==> config.mk <==
export PLATFORM = ihp-sg13g2
export DESIGN_NAME = soc_mem_arbiter_flat
export DESIGN_NICKNAME = d
export VERILOG_FILES = /design/src/rtl/soc_mem_arbiter_if.sv /design/src/rtl/soc_mem_arbiter.sv /design/src/flat_wrapper.sv
export SDC_FILE = /design/constraint.sdc
export NUM_CORES = 1
export LEC_CHECK = 0
export BUFFER_PORTS_ARGS = -buffer_cell sg13g2_buf_2
export CAP_MARGIN = 20
export CORE_ASPECT_RATIO = 0.9
export CORE_UTILIZATION = 35
export DETAILED_ROUTE_END_ITERATION = 6
export GPL_TIMING_DRIVEN = 0
export PLACE_DENSITY = 0.88
export SLEW_MARGIN = 0
export SYNTH_ARGS = -nofsm -noshare
export SYNTH_HDL_FRONTEND = slang
export SYNTH_SLANG_ARGS = --single-unit
==> constraint.sdc <==
create_clock -name clk_i -period 1.89 [get_ports clk_i]
set_input_delay 0.189 -clock clk_i [delete_from_list [all_inputs] [get_ports clk_i]]
set_output_delay 0.189 -clock clk_i [all_outputs]
set_load 0.005 [all_outputs]
==> src/rtl/soc_mem_arbiter_if.sv <==
// Core-side OBI-style bus interfaces for the CV32E40P instruction and data
// ports. The arbiter connects to both through their Slave modports.

interface CORE_INST_INF;
  logic        instr_req;
  logic        instr_gnt;
  logic        instr_rvalid;
  logic [31:0] instr_addr;
  logic [31:0] instr_rdata;

  modport Master (
    output instr_req, instr_addr,
    input  instr_gnt, instr_rvalid, instr_rdata
  );

  modport Slave (
    input  instr_req, instr_addr,
    output instr_gnt, instr_rvalid, instr_rdata
  );
endinterface

interface CORE_DATA_INF;
  logic        data_req;
  logic        data_gnt;
  logic        data_rvalid;
  logic        data_we;
  logic [3:0]  data_be;
  logic [31:0] data_addr;
  logic [31:0] data_wdata;
  logic [31:0] data_rdata;

  modport Master (
    output data_req, data_we, data_be, data_addr, data_wdata,
    input  data_gnt, data_rvalid, data_rdata
  );

  modport Slave (
    input  data_req, data_we, data_be, data_addr, data_wdata,
    output data_gnt, data_rvalid, data_rdata
  );
endinterface

==> src/rtl/soc_mem_arbiter.sv <==
// soc_mem_arbiter: shares one OBI-style memory port between the core's
// instruction and data masters. A request that is waiting for its grant keeps
// the port locked to its master; every granted transfer records its source in
// an in-order FIFO so the response is returned to the master that issued it.
// Build option: define SOC_MEM_ARB_RR_EN for round-robin tie-breaking;
// without it the data master always wins a tie.

module soc_mem_arbiter #(
  parameter int unsigned MAX_OUTSTANDING = 2
) (
  input  logic        clk_i,
  input  logic        rst_i,
  CORE_INST_INF.Slave inst,
  CORE_DATA_INF.Slave data,
  output logic [31:0] mem_addr_o,
  output logic        mem_req_o,
  output logic        mem_we_o,
  output logic [3:0]  mem_be_o,
  output logic [31:0] mem_wdata_o,
  input  logic        mem_gnt_i,
  input  logic        mem_rvalid_i,
  input  logic [31:0] mem_rdata_i,
  output logic        protocol_err_o
);

  localparam int unsigned PTR_W = (MAX_OUTSTANDING > 1) ? $clog2(MAX_OUTSTANDING) : 1;
  localparam int unsigned CNT_W = $clog2(MAX_OUTSTANDING + 1);
  localparam logic [CNT_W-1:0] CNT_MAX  = CNT_W'(MAX_OUTSTANDING);
  localparam logic [CNT_W-1:0] CNT_ONE  = CNT_W'(1);
  localparam logic [CNT_W-1:0] CNT_ZERO = CNT_W'(0);
  localparam logic [PTR_W-1:0] PTR_LAST = PTR_W'(MAX_OUTSTANDING - 1);
  localparam logic [PTR_W-1:0] PTR_ZERO = PTR_W'(0);
  localparam logic [PTR_W-1:0] PTR_ONE  = PTR_W'(1);
  localparam logic SRC_INSTR = 1'b0;
  localparam logic SRC_DATA  = 1'b1;

  // Pointer advance with wrap at the FIFO depth (depth need not be a power of two).
  function automatic logic [PTR_W-1:0] ptr_inc(input logic [PTR_W-1:0] ptr);
    if (ptr == PTR_LAST) begin
      return PTR_ZERO;
    end else begin
      return ptr + PTR_ONE;
    end
  endfunction

  logic                       lock_q, lock_d;
  logic                       lock_sel_q, lock_sel_d;
  logic                       last_q, last_d;
  logic                       err_q, err_d;
  logic [CNT_W-1:0]           count_q, count_d;
  logic [PTR_W-1:0]           wr_ptr_q, wr_ptr_d;
  logic [PTR_W-1:0]           rd_ptr_q, rd_ptr_d;
  logic [MAX_OUTSTANDING-1:0] fifo_q, fifo_d;

  logic sel_valid_s;
  logic sel_src_s;
  logic full_s;
  logic empty_s;
  logic push_s;
  logic pop_s;
  logic head_src_s;

  assign full_s         = (count_q == CNT_MAX);
  assign empty_s        = (count_q == CNT_ZERO);
  assign protocol_err_o = err_q;

  // Pick which master owns the shared port this cycle.
  always_comb begin
    sel_valid_s = 1'b0;
    sel_src_s   = SRC_DATA;
    if (rst_i) begin
      sel_valid_s = 1'b0;
    end else if (full_s) begin
      // No room to remember another response owner; a same-cycle pop does not help.
      sel_valid_s = 1'b0;
    end else if (lock_q) begin
      sel_valid_s = 1'b1;
      sel_src_s   = lock_sel_q;
    end else if (inst.instr_req && data.data_req) begin
      sel_valid_s = 1'b1;
`ifdef SOC_MEM_ARB_RR_EN
      sel_src_s   = ~last_q;
`else
      sel_src_s   = SRC_DATA;
`endif
    end else if (data.data_req) begin
      sel_valid_s = 1'b1;
      sel_src_s   = SRC_DATA;
    end else if (inst.instr_req) begin
      sel_valid_s = 1'b1;
      sel_src_s   = SRC_INSTR;
    end else begin
      sel_valid_s = 1'b0;
    end
  end

  // Forward the selected master's request and return the grant to it alone.
  always_comb begin
    mem_req_o      = 1'b0;
    mem_addr_o     = 32'h0000_0000;
    mem_we_o       = 1'b0;
    mem_be_o       = 4'h0;
    mem_wdata_o    = 32'h0000_0000;
    inst.instr_gnt = 1'b0;
    data.data_gnt  = 1'b0;
    if (sel_valid_s && (sel_src_s == SRC_DATA)) begin
      mem_req_o     = data.data_req;
      mem_addr_o    = data.data_addr;
      mem_we_o      = data.data_we;
      mem_be_o      = data.data_be;
      mem_wdata_o   = data.data_wdata;
      data.data_gnt = mem_gnt_i;
    end else if (sel_valid_s) begin
      mem_req_o      = inst.instr_req;
      mem_addr_o     = inst.instr_addr;
      mem_we_o       = 1'b0;
      mem_be_o       = 4'hF;
      mem_wdata_o    = 32'h0000_0000;
      inst.instr_gnt = mem_gnt_i;
    end else begin
      mem_req_o = 1'b0;
    end
  end

  // Route each response to the owner recorded at the FIFO head.
  always_comb begin
    push_s            = mem_req_o && mem_gnt_i;
    pop_s             = mem_rvalid_i && !empty_s;
    head_src_s        = fifo_q[rd_ptr_q];
    inst.instr_rvalid = !rst_i && pop_s && (head_src_s == SRC_INSTR);
    data.data_rvalid  = !rst_i && pop_s && (head_src_s == SRC_DATA);
    inst.instr_rdata  = mem_rdata_i;
    data.data_rdata   = mem_rdata_i;
  end

  // Next-state for lock, round-robin history, routing FIFO and error flag.
  always_comb begin
    lock_d     = lock_q;
    lock_sel_d = lock_sel_q;
    last_d     = last_q;
    fifo_d     = fifo_q;
    wr_ptr_d   = wr_ptr_q;
    rd_ptr_d   = rd_ptr_q;
    count_d    = count_q;
    err_d      = err_q || (mem_rvalid_i && empty_s);

    if (push_s) begin
      lock_d           = 1'b0;
      last_d           = sel_src_s;
      fifo_d[wr_ptr_q] = sel_src_s;
      wr_ptr_d         = ptr_inc(wr_ptr_q);
    end else if (mem_req_o) begin
      lock_d     = 1'b1;
      lock_sel_d = sel_src_s;
    end else begin
      lock_d = lock_q;
    end

    if (pop_s) begin
      rd_ptr_d = ptr_inc(rd_ptr_q);
    end else begin
      rd_ptr_d = rd_ptr_q;
    end

    case ({push_s, pop_s})
      2'b10:   count_d = count_q + CNT_ONE;
      2'b01:   count_d = count_q - CNT_ONE;
      default: count_d = count_q;
    endcase
  end

  // State registers; last_q resets to data so the first round-robin tie goes to instr.
  always_ff @(posedge clk_i or posedge rst_i) begin
    if (rst_i) begin
      lock_q     <= 1'b0;
      lock_sel_q <= SRC_DATA;
      last_q     <= SRC_DATA;
      err_q      <= 1'b0;
      count_q    <= CNT_ZERO;
      wr_ptr_q   <= PTR_ZERO;
      rd_ptr_q   <= PTR_ZERO;
      fifo_q     <= {MAX_OUTSTANDING{1'b0}};
    end else begin
      lock_q     <= lock_d;
      lock_sel_q <= lock_sel_d;
      last_q     <= last_d;
      err_q      <= err_d;
      count_q    <= count_d;
      wr_ptr_q   <= wr_ptr_d;
      rd_ptr_q   <= rd_ptr_d;
      fifo_q     <= fifo_d;
    end
  end

endmodule

==> src/flat_wrapper.sv <==
// flat-port wrapper written by rule: the top's interface ports become plain ports
module soc_mem_arbiter_flat 
#(
  parameter int unsigned MAX_OUTSTANDING = 2
)
  (clk_i, rst_i, mem_addr_o, mem_req_o, mem_we_o, mem_be_o, mem_wdata_o, mem_gnt_i, mem_rvalid_i, mem_rdata_i, protocol_err_o, inst_instr_req, inst_instr_addr, inst_instr_gnt, inst_instr_rvalid, inst_instr_rdata, data_data_req, data_data_we, data_data_be, data_data_addr, data_data_wdata, data_data_gnt, data_data_rvalid, data_data_rdata);
  CORE_INST_INF inst_i ();
  CORE_DATA_INF data_i ();
  input  logic clk_i;
  input  logic rst_i;
  output logic [31:0] mem_addr_o;
  output logic mem_req_o;
  output logic mem_we_o;
  output logic [3:0] mem_be_o;
  output logic [31:0] mem_wdata_o;
  input  logic mem_gnt_i;
  input  logic mem_rvalid_i;
  input  logic [31:0] mem_rdata_i;
  output logic protocol_err_o;
  input wire logic [$bits(inst_i.instr_req)-1:0] inst_instr_req;
  input wire logic [$bits(inst_i.instr_addr)-1:0] inst_instr_addr;
  output wire logic [$bits(inst_i.instr_gnt)-1:0] inst_instr_gnt;
  output wire logic [$bits(inst_i.instr_rvalid)-1:0] inst_instr_rvalid;
  output wire logic [$bits(inst_i.instr_rdata)-1:0] inst_instr_rdata;
  input wire logic [$bits(data_i.data_req)-1:0] data_data_req;
  input wire logic [$bits(data_i.data_we)-1:0] data_data_we;
  input wire logic [$bits(data_i.data_be)-1:0] data_data_be;
  input wire logic [$bits(data_i.data_addr)-1:0] data_data_addr;
  input wire logic [$bits(data_i.data_wdata)-1:0] data_data_wdata;
  output wire logic [$bits(data_i.data_gnt)-1:0] data_data_gnt;
  output wire logic [$bits(data_i.data_rvalid)-1:0] data_data_rvalid;
  output wire logic [$bits(data_i.data_rdata)-1:0] data_data_rdata;
  assign inst_i.instr_req = inst_instr_req;
  assign inst_i.instr_addr = inst_instr_addr;
  assign inst_instr_gnt = inst_i.instr_gnt;
  assign inst_instr_rvalid = inst_i.instr_rvalid;
  assign inst_instr_rdata = inst_i.instr_rdata;
  assign data_i.data_req = data_data_req;
  assign data_i.data_we = data_data_we;
  assign data_i.data_be = data_data_be;
  assign data_i.data_addr = data_data_addr;
  assign data_i.data_wdata = data_data_wdata;
  assign data_data_gnt = data_i.data_gnt;
  assign data_data_rvalid = data_i.data_rvalid;
  assign data_data_rdata = data_i.data_rdata;
  soc_mem_arbiter #(.MAX_OUTSTANDING(MAX_OUTSTANDING)) u_core (.clk_i(clk_i), .rst_i(rst_i), .inst(inst_i), .data(data_i), .mem_addr_o(mem_addr_o), .mem_req_o(mem_req_o), .mem_we_o(mem_we_o), .mem_be_o(mem_be_o), .mem_wdata_o(mem_wdata_o), .mem_gnt_i(mem_gnt_i), .mem_rvalid_i(mem_rvalid_i), .mem_rdata_i(mem_rdata_i), .protocol_err_o(protocol_err_o));
endmodule
# Word-level counts from Yosys, hierarchy flattened
# Index checks and enable logic that the tools add are counted.
# word_totals
elab_cells	68
register_bits	9
inputBits	139
out_inout_bits	139
# classes
magnitude_cmp	3
n_eq_ne	3
n_addsub	4
bitwise	2
muxes	33
reduce_logical	16
# op_table
op	count
two-way mux 32 bit	3
two-way mux 1 bit	25
logical AND 1 bit	9
two-way mux 4 bit	2
equality test 2 bit (second input constant)	2
< comparator 1 x 2 -> 1 bit (second input constant)	2
case mux 2 bit (2 select lines)	1
nonzero test 2 bit	2
adder 1 bit (second input constant)	2
adder 2 x 1 -> 2 bit (second input constant)	1
bitwise mux 2 bit	1
equality test 2 x 1 -> 1 bit (second input constant)	1
logical NOT 1 bit	2
logical NOT 2 bit	1
NOT 1 bit	2
AND reduction 2 bit	1
subtractor 2 x 1 -> 2 bit (second input constant)	1
demux 1 bit (select 1 bit)	1
>= comparator 1 bit (second input constant)	1
logical OR 1 bit	1

# Logic depth before layout (Yosys ltp)
# Gate-level depths: netlist of the first run.
# logic_depth
ltp_word	11
depth_mapped	7
ltp_nobuf	4

# Worst setup path before layout of the first run
# Ideal clock, no wire load.
# synth_path
kind	register -> output
start	register u_core.count_q[1]
end	output mem_wdata_o[10]
slack_ns	0.834
path_buffers	2
t_required_ns	1.701
stages_incl_launch_ff	7
arrival_time_ns	0.867
path_cell_list	dfrbpq_1 -> nor2b_2 -> or3_1 -> buf_4 -> nor2_2 -> buf_8 -> and2_1
# synth_between
elab_chain_len	5
elab_cells_between_ends	7
cone_classes	1 x eq/ne; 5 x mux; 1 x reduce/logical
# synth_lines
item	line	text
from (decl)	soc_mem_arbiter.sv:50	logic [CNT_W-1:0] count_q, count_d;
from (signal assigned)	soc_mem_arbiter.sv:188	count_q <= count_d;
equality test 2 bit *	soc_mem_arbiter.sv:63	assign full_s = (count_q == CNT_MAX);
two-way mux 1 bit	soc_mem_arbiter.sv:73	end else if (full_s) begin
two-way mux 1 bit	soc_mem_arbiter.sv:71	if (rst_i) begin
logical AND 1 bit *	soc_mem_arbiter.sv:106	if (sel_valid_s && (sel_src_s == SRC_DATA)) begin
two-way mux 32 bit *	soc_mem_arbiter.sv:106	
to (decl)	flat_wrapper.sv:15	output logic [31:0] mem_wdata_o;
# Every way passes the cells marked *; elsewhere a longest branch is shown, timed or not.

# Worst setup path after layout of the first run
# layout_path
start	register u_core.count_q[1]
end	output mem_addr_o[25]
# layout_between
elab_chain_len	5
elab_cells_between_ends	8
cone_classes	1 x eq/ne; 6 x mux; 1 x reduce/logical
# layout_lines
item	line	text
equality test 2 bit *	soc_mem_arbiter.sv:63	
two-way mux 1 bit	soc_mem_arbiter.sv:73	
two-way mux 1 bit	soc_mem_arbiter.sv:71	
two-way mux 32 bit / logical AND 1 bit (equally long branches)	soc_mem_arbiter.sv:113, soc_mem_arbiter.sv:106	
two-way mux 32 bit *	soc_mem_arbiter.sv:106	
to (decl)	flat_wrapper.sv:11	output logic [31:0] mem_addr_o;
# Marked as above.

==> summary.md, run 1 <==
| Metric | Value |
|---|---|
| RR Startpoint | u_core.count_q[1]$_DFFE_PP0P_ |
| Post-cts sizing count | 0 |
| Placed Cells | around 540 |
| YS warnings | 1 |
| #FFs+latches synth | 9 |
| RSZ-0062 raised after global routing | false |
| Total CTS buffers | 3 |
| Setup TNS | 0 ps |
| Post-synthesis cell type count | 27 |
| Critical path depth | 9 |
| Vias per cell | 4.81 |
| Gr usage total | 0.113 |
| Antenna Nets Post-Route | 0 |
| Setup crit end kind | output port |
| Largest net degree at the start of global routing | 9 |
| Tmin final | approximately 1700 ps |
| Drt wl/cell | 25.8 µm |
| DRC Markers | 0 |
| Buffers on Ports | between 200 and 250 |
| Slew margin rel. | 0.885 |
| Max frequency | 578 MHz |
| Worst path cell trace | nor2b_2 -> or2_1 -> buf_2 -> buf_1 -> buf_2 -> buf_1 -> nor3_1 -> nor3_1 -> buf_2 |
| CTS root buffer | buf_4 |
| Worst clock skew | 0.809 ps |
| Sw frac | 0.390 |
| Nets | 685 |
| Family with the most delay on the worst path | buffers and inverters |
| Peak supply drop | 4.19 mV |
| Tot Pwr | 0.00155 W |
| Syn_nets | around 420 |
| Post-synth top area share | 0.216 |
| Row cnt | 22 |
| Placement Setup Slack | 355 ps |
| R2R depth | 8 |
| I/O pin count | 278 |
| Initial antenna violation count | 0 |
| GR Overflow Total | 0 |
| Hold_sp | data_data_req |
| CTS H-tree depth | 1 |
| Vias after detailed routing | 2,622 |
| Die width | approximately 130 µm |
| Vias in the first global route | 2,547 |
| Worst Path Arrival | about 1500 ps |
| Tap cells | 0 |
| Setup ws final | 160 ps |
| Largest area contributor in the netlist | nor3_1 |
| Most frequent cells in the layout | buf_2, buf_1, nor3_1 |
| Max-fanout violation count | 0 |
| Final Max Slew Viols | 0 |
| Core area | just under 8000 µm² |
| Top cells by area, synth | nor3_1, buf_1, dfrbpq_1 |
| Die height | 121 µm |
| Mean Syn Cell Area | 10.2 µm² |
| Initial DRT Pass Iterations | 4 |
| Critical path buffers and inverters | 5 |
| Most common cell after layout, fill and taps aside | buf_2 |
| Fillcell total | 474 |
| Clock sink total | 9 |
| Synth Instances | 280 |
| Share of the clock period used by the worst path | 0.915 |
| Flop pwr share | 0.260 |
| Worst slew pin tran | 287 ps |
| R2r endpoint | u_core.lock_q$_DFFE_PP0P_ |
| Hold Crit Class | primary input to flip-flop |
| Final instance count without filler cells | about 550 |
| Slowest stage cell, crit path | dfrbpq_1 |
| R2R Setup Slk | 580 ps |
| Fin area | approximately 5200 µm² |
| Final setup vio count | 0 |
| Final hold vios | 0 |
| Crit Path Class | flip-flop to output port |
| Post-DP Area | between 5000 and 6000 µm² |
| Worst hold path depth | 2 |
| Lkg Pwr | 195 nW |
| PwrDens | around 300 nW/µm² |
| # diodes | 0 |
| Worst path max stage delay | about 230 ps |
| Clk pwr share | 0.065 |
| Switching power | a little over 0.0006 W |
| # Max-Cap Violations | 0 |
| Sequential area share after synthesis | 0.155 |
| CTS tree | built |
| Die footprint | 15,700 µm² |
| Worst Path Required | approximately 1700 ps |
| CTS Hold Bufs | 0 |
| Logic pwr share | 0.675 |
| Setup Buffers After CTS | 0 |
| Status | finished clean |
| Hold Path End | u_core.lock_sel_q$_DFFE_PP1P_ |
| GPL Wtd Cong | 0.689 |
| Initial core utilization | 0.363 |
| First-pass GRT wire length | 19.5 mm |
| Worst Path Max Fanout | 8 |
| Worst setup SP type | flip-flop |
| Int Power | 0.000945 W |
| Worst skew pair latency | approximately 160 ps |
| Most frequent cell on the critical path | buf_2 |
| HPWL Detailed | 12.8 mm |
| WL final | 14.1 mm |
| Ratio of cells with drive above 1 in the final layout | 0.477 |
| Layout area overhead | 83.7% |
| CTS Buffer Depth | 2 |
| DRT iter0 DRCs | 162 |
| Clock Pin Slew Worst Setup and Hold Paths | 40 ps |
| Mapped cell area | between 2000 and 3000 µm² |
## kinds of logic (layout without fill, tap and decap cells)
kind of cell,Yosys count,count (layout),share of synthesized area
AOI/OAI and AO/OA,15,15,0.0560
DFF,9,9,0.155
muxes,3,3,0.0191
buffers and inverters,86,351,0.246
and+or+nand+nor,163,163,0.504
xor gates and xnor gates,4,4,0.0204
## flip-flops by register name, indices dropped and copies added, names as in the netlist
name                   count
u_core.protocol_err_o      1
u_core.wr_ptr_q            1
u_core.lock_q              1
u_core.count_q             2
u_core.rd_ptr_q            1
u_core.lock_sel_q          1
u_core.fifo_q              2
## per-stage QoR
step	utilization	hold slack [ps]
2_1_floorplan	-	261
3_3_place_gp	0.644	273
3_5_place_dp	0.660	284
4_1_cts	0.666	220
5_1_grt	0.666	235
6_report	0.666	219
## power by group through the flow
stage / clock network (W) / registers [W] / logic [W]
floorplan: 0 / 0.000391 / 0.000542
global placement: 0 / 0.000401 / 0.000971
detailed placement: 0 / 0.000405 / 0.00104
CTS: 0.000104 / 0.000403 / 0.00105
global route: 0.000111 / 0.000409 / 0.00114
finish: 0.000101 / 0.000403 / 0.00105
## final cells by class
cell class	instances	area (µm²)	area share
Sequential cell	9	441	0.0842
Timing Repair Buffer	261	2340	0.446
Multi-Input combinational cell	185	1710	0.327
Clock buffer	3	43.5	0.00831
Clock inverter	1	5.44	0.00104
Inverter	3	16.3	0.00312
Buffer	83	684	0.131
## Yosys cell counts
library cell  instances
a21o_1                6
a21oi_1               6
a22oi_1               1
and2_1               35
and4_1                1
buf_1                73
buf_2                 5
buf_4                 1
buf_8                 4
dfrbpq_1              9
inv_1                 3
mux2_1                3
nand2_1               5
nand2b_1              3
nand3_1               1
nand3b_1              2
nor2_1               38
nor2_2                1
nor2b_1               3
nor2b_2               1
nor3_1               68
nor4_1                2
nor4_2                1
o21ai_1               2
or2_1                 1
or3_1                 1
xnor2_1               4
## per-layer routing
layer   global-route usage  wire length (µm)
Metal2               0.285              7400
Metal3               0.183              6450
Metal4             0.00157               232
Metal5                   0                 0
## worst max-delay path by stage
stage / start / endpoint / slack (ps)
5_1_grt: u_core.count_q[1]$_DFFE_PP0P_ / mem_addr_o[26] / 30
4_1_cts: u_core.count_q[1]$_DFFE_PP0P_ / mem_addr_o[25] / 160
3_5_place_dp: u_core.count_q[1]$_DFFE_PP0P_ / mem_addr_o[25] / 350
6_report: u_core.count_q[1]$_DFFE_PP0P_ / mem_addr_o[25] / 160
3_3_place_gp: data_data_req / mem_addr_o[2] / 600
2_1_floorplan: u_core.count_q[1]$_DFFE_PP0P_ / mem_wdata_o[10] / 830
## worst register-to-register path: cells and delay by family (launching register included)
family / cells / stage delay [ps]
buffers and inverters: 4 / 570
and+or+nand+nor: 3 / 310
DFF: 1 / 230
AOI/OAI and AO/OA: 1 / 90
Power figures use the tool's default switching activity.
==> inputs of run 2 (changes only) <==
--- a/config.mk
+++ b/config.mk
@@ -6,11 +6,12 @@
 export NUM_CORES = 1
 export LEC_CHECK = 0
+export ABC_AREA = 1
 export BUFFER_PORTS_ARGS = -buffer_cell sg13g2_buf_2
 export CAP_MARGIN = 20
 export CORE_ASPECT_RATIO = 0.9
-export CORE_UTILIZATION = 35
+export CORE_UTILIZATION = 34
 export DETAILED_ROUTE_END_ITERATION = 6
 export GPL_TIMING_DRIVEN = 0
-export PLACE_DENSITY = 0.88
+export PLACE_DENSITY = 0.89
 export SLEW_MARGIN = 0
 export SYNTH_ARGS = -nofsm -noshare
==> constraint.sdc (replaced) <==
create_clock -name clk_i -period 1.89 [get_ports clk_i]
set_input_delay 0.4725 -clock clk_i [delete_from_list [all_inputs] [get_ports clk_i]]
set_output_delay 0.4725 -clock clk_i [all_outputs]
set_load 0.005 [all_outputs]
==> run 2 against run 1 <==
Effect of this change: via count down 4.8%; utilization increased by 5.5 points; sequential cell count unchanged; maximum frequency shrank 5.3%; power is 2.1% higher; critical path type is now primary input to output port; wire length fell by 2.8%; largest power group unchanged; register-to-register slack improved by 20 ps; sequential power barely moved; final cell count rose by 0.73%; count of clock-buffer cells in the layout is the same; die area decreased by 2.7%.
==> summary.md, run 2 <==
| Metric | Value |
|---|---|
| Mapped cell area | roughly 2700 µm² |
| Worst hold path depth | 1 |
| Max-fanout violation count | 0 |
| Lkg Pwr | 180 nW |
| CTS tree | built |
| Die width | roughly 130 µm |
| Top post-synthesis cells by count | buf_1, inv_1, a21oi_1, o21ai_1, nor2b_1 |
| Metal4 routed WL | approximately 290 µm |
| Total CTS buffers | 3 |
| Multiplexer share of the synthesized area | 0.00681 |
| PwrDens | 298 nW/µm² |
| Hold_sp | u_core.protocol_err_o$_DFF_PP0_ |
| Largest family of logic cells by synthesized area | buffers and inverters |
| R2r endpoint | u_core.count_q[0]$_DFFE_PP0P_ |
| Post-DP Area | 5000 µm² |
| Peak supply drop | 3.77 mV |
| Hold Path End | u_core.protocol_err_o$_DFF_PP0_ |
| Worst Path Required | 1420 ps |
| Wire length on Metal2 | ~7.2 mm |
| Row cnt | 21 |
| Die height | 119 µm |
| Worst skew pair latency | 170 ps |
| Worst slew pin tran | roughly 180 ps |
| Slew margin rel. | 0.928 |
| Fin area | 5300 µm² |
| R2R depth | 11 |
| DRT iter0 DRCs | ~110 |
| # diodes | 0 |
| Compound-cell area share of the yosys netlist | 0.254 |
| Share of the clock period used by the worst path | 0.967 |
| Most common cell after layout, fill and taps aside | buf_2 |
| Die footprint | 15,300 µm² |
| Antenna Nets Post-Route | 0 |
| Vias in the first global route | 2,494 |
| YS warnings | 1 |
| Sequential area share after synthesis | 0.165 |
| HPWL Detailed | 12.2 mm |
| Initial core utilization | 0.362 |
| Core area | 7350 µm² |
| Final hold vios | 0 |
| # Max-Cap Violations | 0 |
| RR Startpoint | u_core.count_q[0]$_DFFE_PP0P_ |
| Mean Syn Cell Area | 9.59 µm² |
| Synth Instances | between 200 and 300 |
| Layout area overhead | 98.9% |
| Worst Path Arrival | roughly 1400 ps |
| CTS H-tree depth | 1 |
| GR Overflow Total | 0 |
| Clock sink total | 9 |
| CTS Hold Bufs | 0 |
| Buffers on Ports | 245 |
| Post-synth top area share | 0.185 |
| Dominant synthesized flop cell | dfrbpq_1 |
| Hold WS | between 200 and 300 ps |
| Initial DRT Pass Iterations | 4 |
| R2R Setup Slk | approximately 600 ps |
| CTS root buffer | buf_4 |
| Tap cells | 0 |
| Status | finished clean |
| Post-synthesis xor/xnor area fraction | 0.0163 |
| Setup TNS | 0 ps |
| DRC Markers | 0 |
| Metal3 wire length | just over 6 mm |
| Worst setup SP type | primary input |
| Post-synthesis cell type count | 22 |
| Drt wl/cell | roughly 25 µm |
| First-pass GRT wire length | around 19 mm |
| Top cells by area, synth | buf_1, dfrbpq_1, a21oi_1 |
| Simple-Gate Fraction of Synth Area | 0.243 |
| Nets | just under 700 |
| #FFs+latches synth | 9 |
| Hold Crit Class | flip-flop to flip-flop |
| Worst Path Max Fanout | 8 |
| Largest area contributor in the netlist | buf_1 |
| Syn_nets | 417 |
| Clock Pin Slew Worst Setup and Hold Paths | 40 ps |
| Worst clock skew | 2.44 ps |
| Final setup vio count | 0 |
| Most frequent cells in the layout | buf_2, buf_1, inv_1 |
| Top Registers | u_core.count_q: 2 flops, u_core.fifo_q: 2 flops |
| Setup crit end kind | output port |
| Tmin final | 1830 ps |
| WL final | approximately 14 mm |
| Largest net degree at the start of global routing | 9 |
| Max frequency | 547 MHz |
| Final Max Slew Viols | 0 |
| Ratio of cells with drive above 1 in the final layout | 0.545 |
| Gr usage total | 0.113 |
| Vias per cell | 4.54 |
| I/O pin count | 278 |
| Top-count cell post-synth | buf_1 |
| Initial antenna violation count | 0 |
| CTS Buffer Depth | 2 |
| GPL Wtd Cong | ~0.67 |
| Vias after detailed routing | 2,495 |
| Crit Path Class | primary input to output port |
run 2: repair_timing:
action | CTS | global route
pin swaps | 1 | 1
endpoints found under the setup margin | 71 | 52
gates resized for setup | 23 | 26
setup buffers | 3 | 5
run 2: worst max path at each step:
| stage | from | to | slack (ps) | cells past startpoint |
|---|---|---|---|---|
| 5_1_grt | rst_i | mem_addr_o[11] | -10 | 11 |
| 6_report | rst_i | mem_addr_o[22] | 60 | 11 |
| 4_1_cts | rst_i | mem_addr_o[23] | 0.4 | 11 |
| 3_3_place_gp | rst_i | mem_wdata_o[24] | -100 | 11 |
| 3_5_place_dp | rst_i | mem_wdata_o[6] | -540 | 14 |
| 2_1_floorplan | rst_i | data_data_gnt | 180 | 9 |
run 2: logic make-up after synthesis:
group                  after synthesis
AO/OA/AOI/OAI                       73
XOR/XNOR                             3
multiplexers                         1
AND/OR/NAND/NOR                     72
buffers and inverters              120
flip-flops                           9
run 2: report_power, final:
part	switching, W	internal [W]
Sequential	0.0000441	0.000358
Combinational	0.000510	0.000568
Clock	0.0000419	0.0000597
Total	0.000596	0.000985
run 2: layout make-up:
| cell class | count | area [µm²] |
|---|---|---|
| Multi-Input combinational cell | 149 | 1440 |
| Timing Repair Buffer | 268 | 2520 |
| Inverter | 42 | 241 |
| Buffer | 77 | 610 |
| Fill cell | 360 | 2050 |
| Sequential cell | 9 | 441 |
| Clock inverter | 1 | 5.44 |
| Clock buffer | 3 | 43.5 |
run 2: per-stage QoR:
stage                util  worst slack [ps]  power [W]  instances
global placement    0.665              -103    0.00129        523
global route        0.721             -11.8    0.00170        549
detailed placement  0.679              -537    0.00136        538
CTS                 0.699             0.445    0.00150        544
finish              0.721              62.4    0.00158        549
floorplan               -               177   0.000864        278
run 2: per-layer routing:
layer | global-route usage | share of wire | vias up
Metal1 | - | - | 1353
Metal2 | 0.281 | 0.53 | 1100
Metal3 | 0.181 | 0.45 | 42
Metal4 | 0 | 0.021 | 0
Metal5 | 0 | 0 | -
run 2: critical path, cell delays in order:
cell and delay [ps]:
buf_2 70, inv_4 30, buf_8 70, nand2_2 70, nor2_2 90, buf_8 100, buf_2 80, buf_2 130
o21ai_1 70, a21oi_1 80, buf_2 100
==> inputs of run 3 (changes only) <==
Settings changed: SETUP_SLACK_MARGIN set to 0.4.
Clock period 1.89 ns to 2.31 ns, I/O delays scaled along.
==> run 3 against run 2 <==
Effect of this change: critical path depth rose by 3; die area did not move; non-clock buffer count rose by 24; clock power fell by 16%; largest power group unchanged; first-iteration DRC count fell by 11%; final cell count rose by 4.4%.
==> summary.md, run 3 (same netlist as run 2, synthesis figures left out) <==
| Metric | Value |
|---|---|
| Slew margin rel. | 0.928 |
| Share of the clock period used by the worst path | 0.895 |
| Core area | between 7000 and 8000 µm² |
| Worst Path Arrival | 1490 ps |
| Peak supply drop | 4.76 mV |
| Fillcell total | around 320 |
| Worst skew pair latency | 170 ps |
| Lkg Pwr | 157 nW |
| Final instance count without filler cells | 573 |
| Final setup vio count | 0 |
| Buffers on Ports | 245 |
| CTS tree | built |
| Largest net degree at the start of global routing | 9 |
| Worst setup SP type | primary input |
| CP startpoint | rst_i |
| PwrDens | around 260 nW/µm² |
| CTS root buffer | buf_4 |
| First-pass GRT wire length | 19.7 mm |
| Most common cell after layout, fill and taps aside | buf_2 |
| Die footprint | about 15,000 µm² |
| Vias in the first global route | 2,626 |
| Hold_sp | u_core.protocol_err_o$_DFF_PP0_ |
| HPWL Detailed | 12.1 mm |
| Clock sink total | 9 |
| RR Startpoint | u_core.lock_q$_DFFE_PP0P_ |
| GPL Wtd Cong | approximately 0.67 |
| Die width | approximately 130 µm |
| Tot Pwr | 0.00153 W |
| Tmin final | 2070 ps |
| Nets | 713 |
| Row cnt | 21 |
| Final Max Slew Viols | 0 |
| Ratio of cells with drive above 1 in the final layout | 0.562 |
| GR Overflow Total | 0 |
| CTS Buffer Depth | 2 |
| Final hold vios | 0 |
| I/O pin count | 278 |
| Placed Cells | 538 |
| Die height | 119 µm |
| Layout area overhead | 122% |
| Top Registers | u_core.count_q: 2 flops, u_core.fifo_q: 2 flops |
| Worst Path Required | 1730 ps |
| Worst Path Max Fanout | 8 |
| CTS H-tree depth | 1 |
| Initial DRT Pass Iterations | 4 |
| Max frequency | 484 MHz |
| RSZ-0062 raised after global routing | true |
| DRC Markers | 0 |
| Drt wl/cell | roughly 26 µm |
| Initial core utilization | 0.362 |
| Most frequent cells in the layout | buf_2, buf_1, inv_1 |
| Vias after detailed routing | 2,664 |
| Worst clock skew | 3.80 ps |
| Gr usage total | 0.117 |
| DRT iter0 DRCs | approximately 100 |
| Total CTS buffers | 3 |
| Vias per cell | 4.65 |
| Worst slew pin tran | ~180 ps |
| Antenna Nets Post-Route | 0 |
| Hold Crit Class | flip-flop to flip-flop |
| Status | finished clean |
| Initial antenna violation count | 0 |
| # diodes | 0 |
| Setup crit end kind | output port |
| Setup TNS | 0 ps |
| Crit Path Class | primary input to output port |
| WL final | between 10 and 15 mm |
| Tap cells | 0 |
| Clock Pin Slew Worst Setup and Hold Paths | 40 ps |
| Max-fanout violation count | 0 |
| # Max-Cap Violations | 0 |
run 3: path summary, 6_finish.rpt:
path,depth (start not counted),end,slack [ps]
min in group asynchronous,3,u_core.wr_ptr_q$_DFFE_PP0P_,710
worst max register to register,16,u_core.count_q[1]$_DFFE_PP0P_,770
max in group asynchronous,4,u_core.fifo_q[0]$_DFFE_PP0P_,1420
worst max-delay path,14,mem_wdata_o[7],240
worst min-delay path,1,u_core.protocol_err_o$_DFF_PP0_,290
worst min register to register,1,u_core.protocol_err_o$_DFF_PP0_,290
run 3: metal layers:
layer / GRT usage / wire, µm / vias to the layer above / part of all wire
Metal1: - / - / 1405 / -
Metal4: 0.000613 / 271 / 0 / 0.018
Metal5: 0 / 0 / - / 0
Metal2: 0.296 / 8110 / 1195 / 0.55
Metal3: 0.184 / 6310 / 64 / 0.43
run 3: timing repair:
item / 4_1_cts / 5_1_grt
gates resized for setup: 69 / 30
hold buffers: 0 / 0
hold endpoints to repair: 0 / 0
pin swaps: 4 / 4
setup endpoints to repair: 72 / 72
setup buffers: 25 / 6
run 3: stage by stage:
stage	util	area, µm²	hold WS [ps]	setup WS (ps)
detailed placement	0.680	5000	281	-300
CTS	0.779	5730	293	276
floorplan	-	2670	271	490
global placement	0.665	4890	271	216
finish	0.804	5910	293	243
global route	0.804	5910	303	188
run 3: area by class of cell:
| type | count | area (µm²) | share of cell area |
|---|---|---|---|
| repair buffers | 291 | 2990 | 0.506 |
| multi-input cells | 149 | 1500 | 0.253 |
| plain buffers | 78 | 675 | 0.114 |
| flip-flops and latches | 9 | 441 | 0.0745 |
| inverters | 42 | 259 | 0.0439 |
| clock buffers | 3 | 43.5 | 0.00736 |
| clock inverters | 1 | 5.44 | 0.000920 |
run 3: power by group:
part | switching, W | internal (W)
logic | 0.000477 | 0.000635
clock network | 0.0000370 | 0.0000489
registers | 0.0000381 | 0.000293
run 3: worst max-delay path: stages:
cell     delay (ps)
buf_16           60
inv_8            20
buf_8            60
nand2_2          60
nor2_2           90
buf_8           100
buf_16           70
inv_8            20
nor2_2           70
inv_4            50
buf_8            80
buf_16           70
nor2b_1          60
buf_2            90
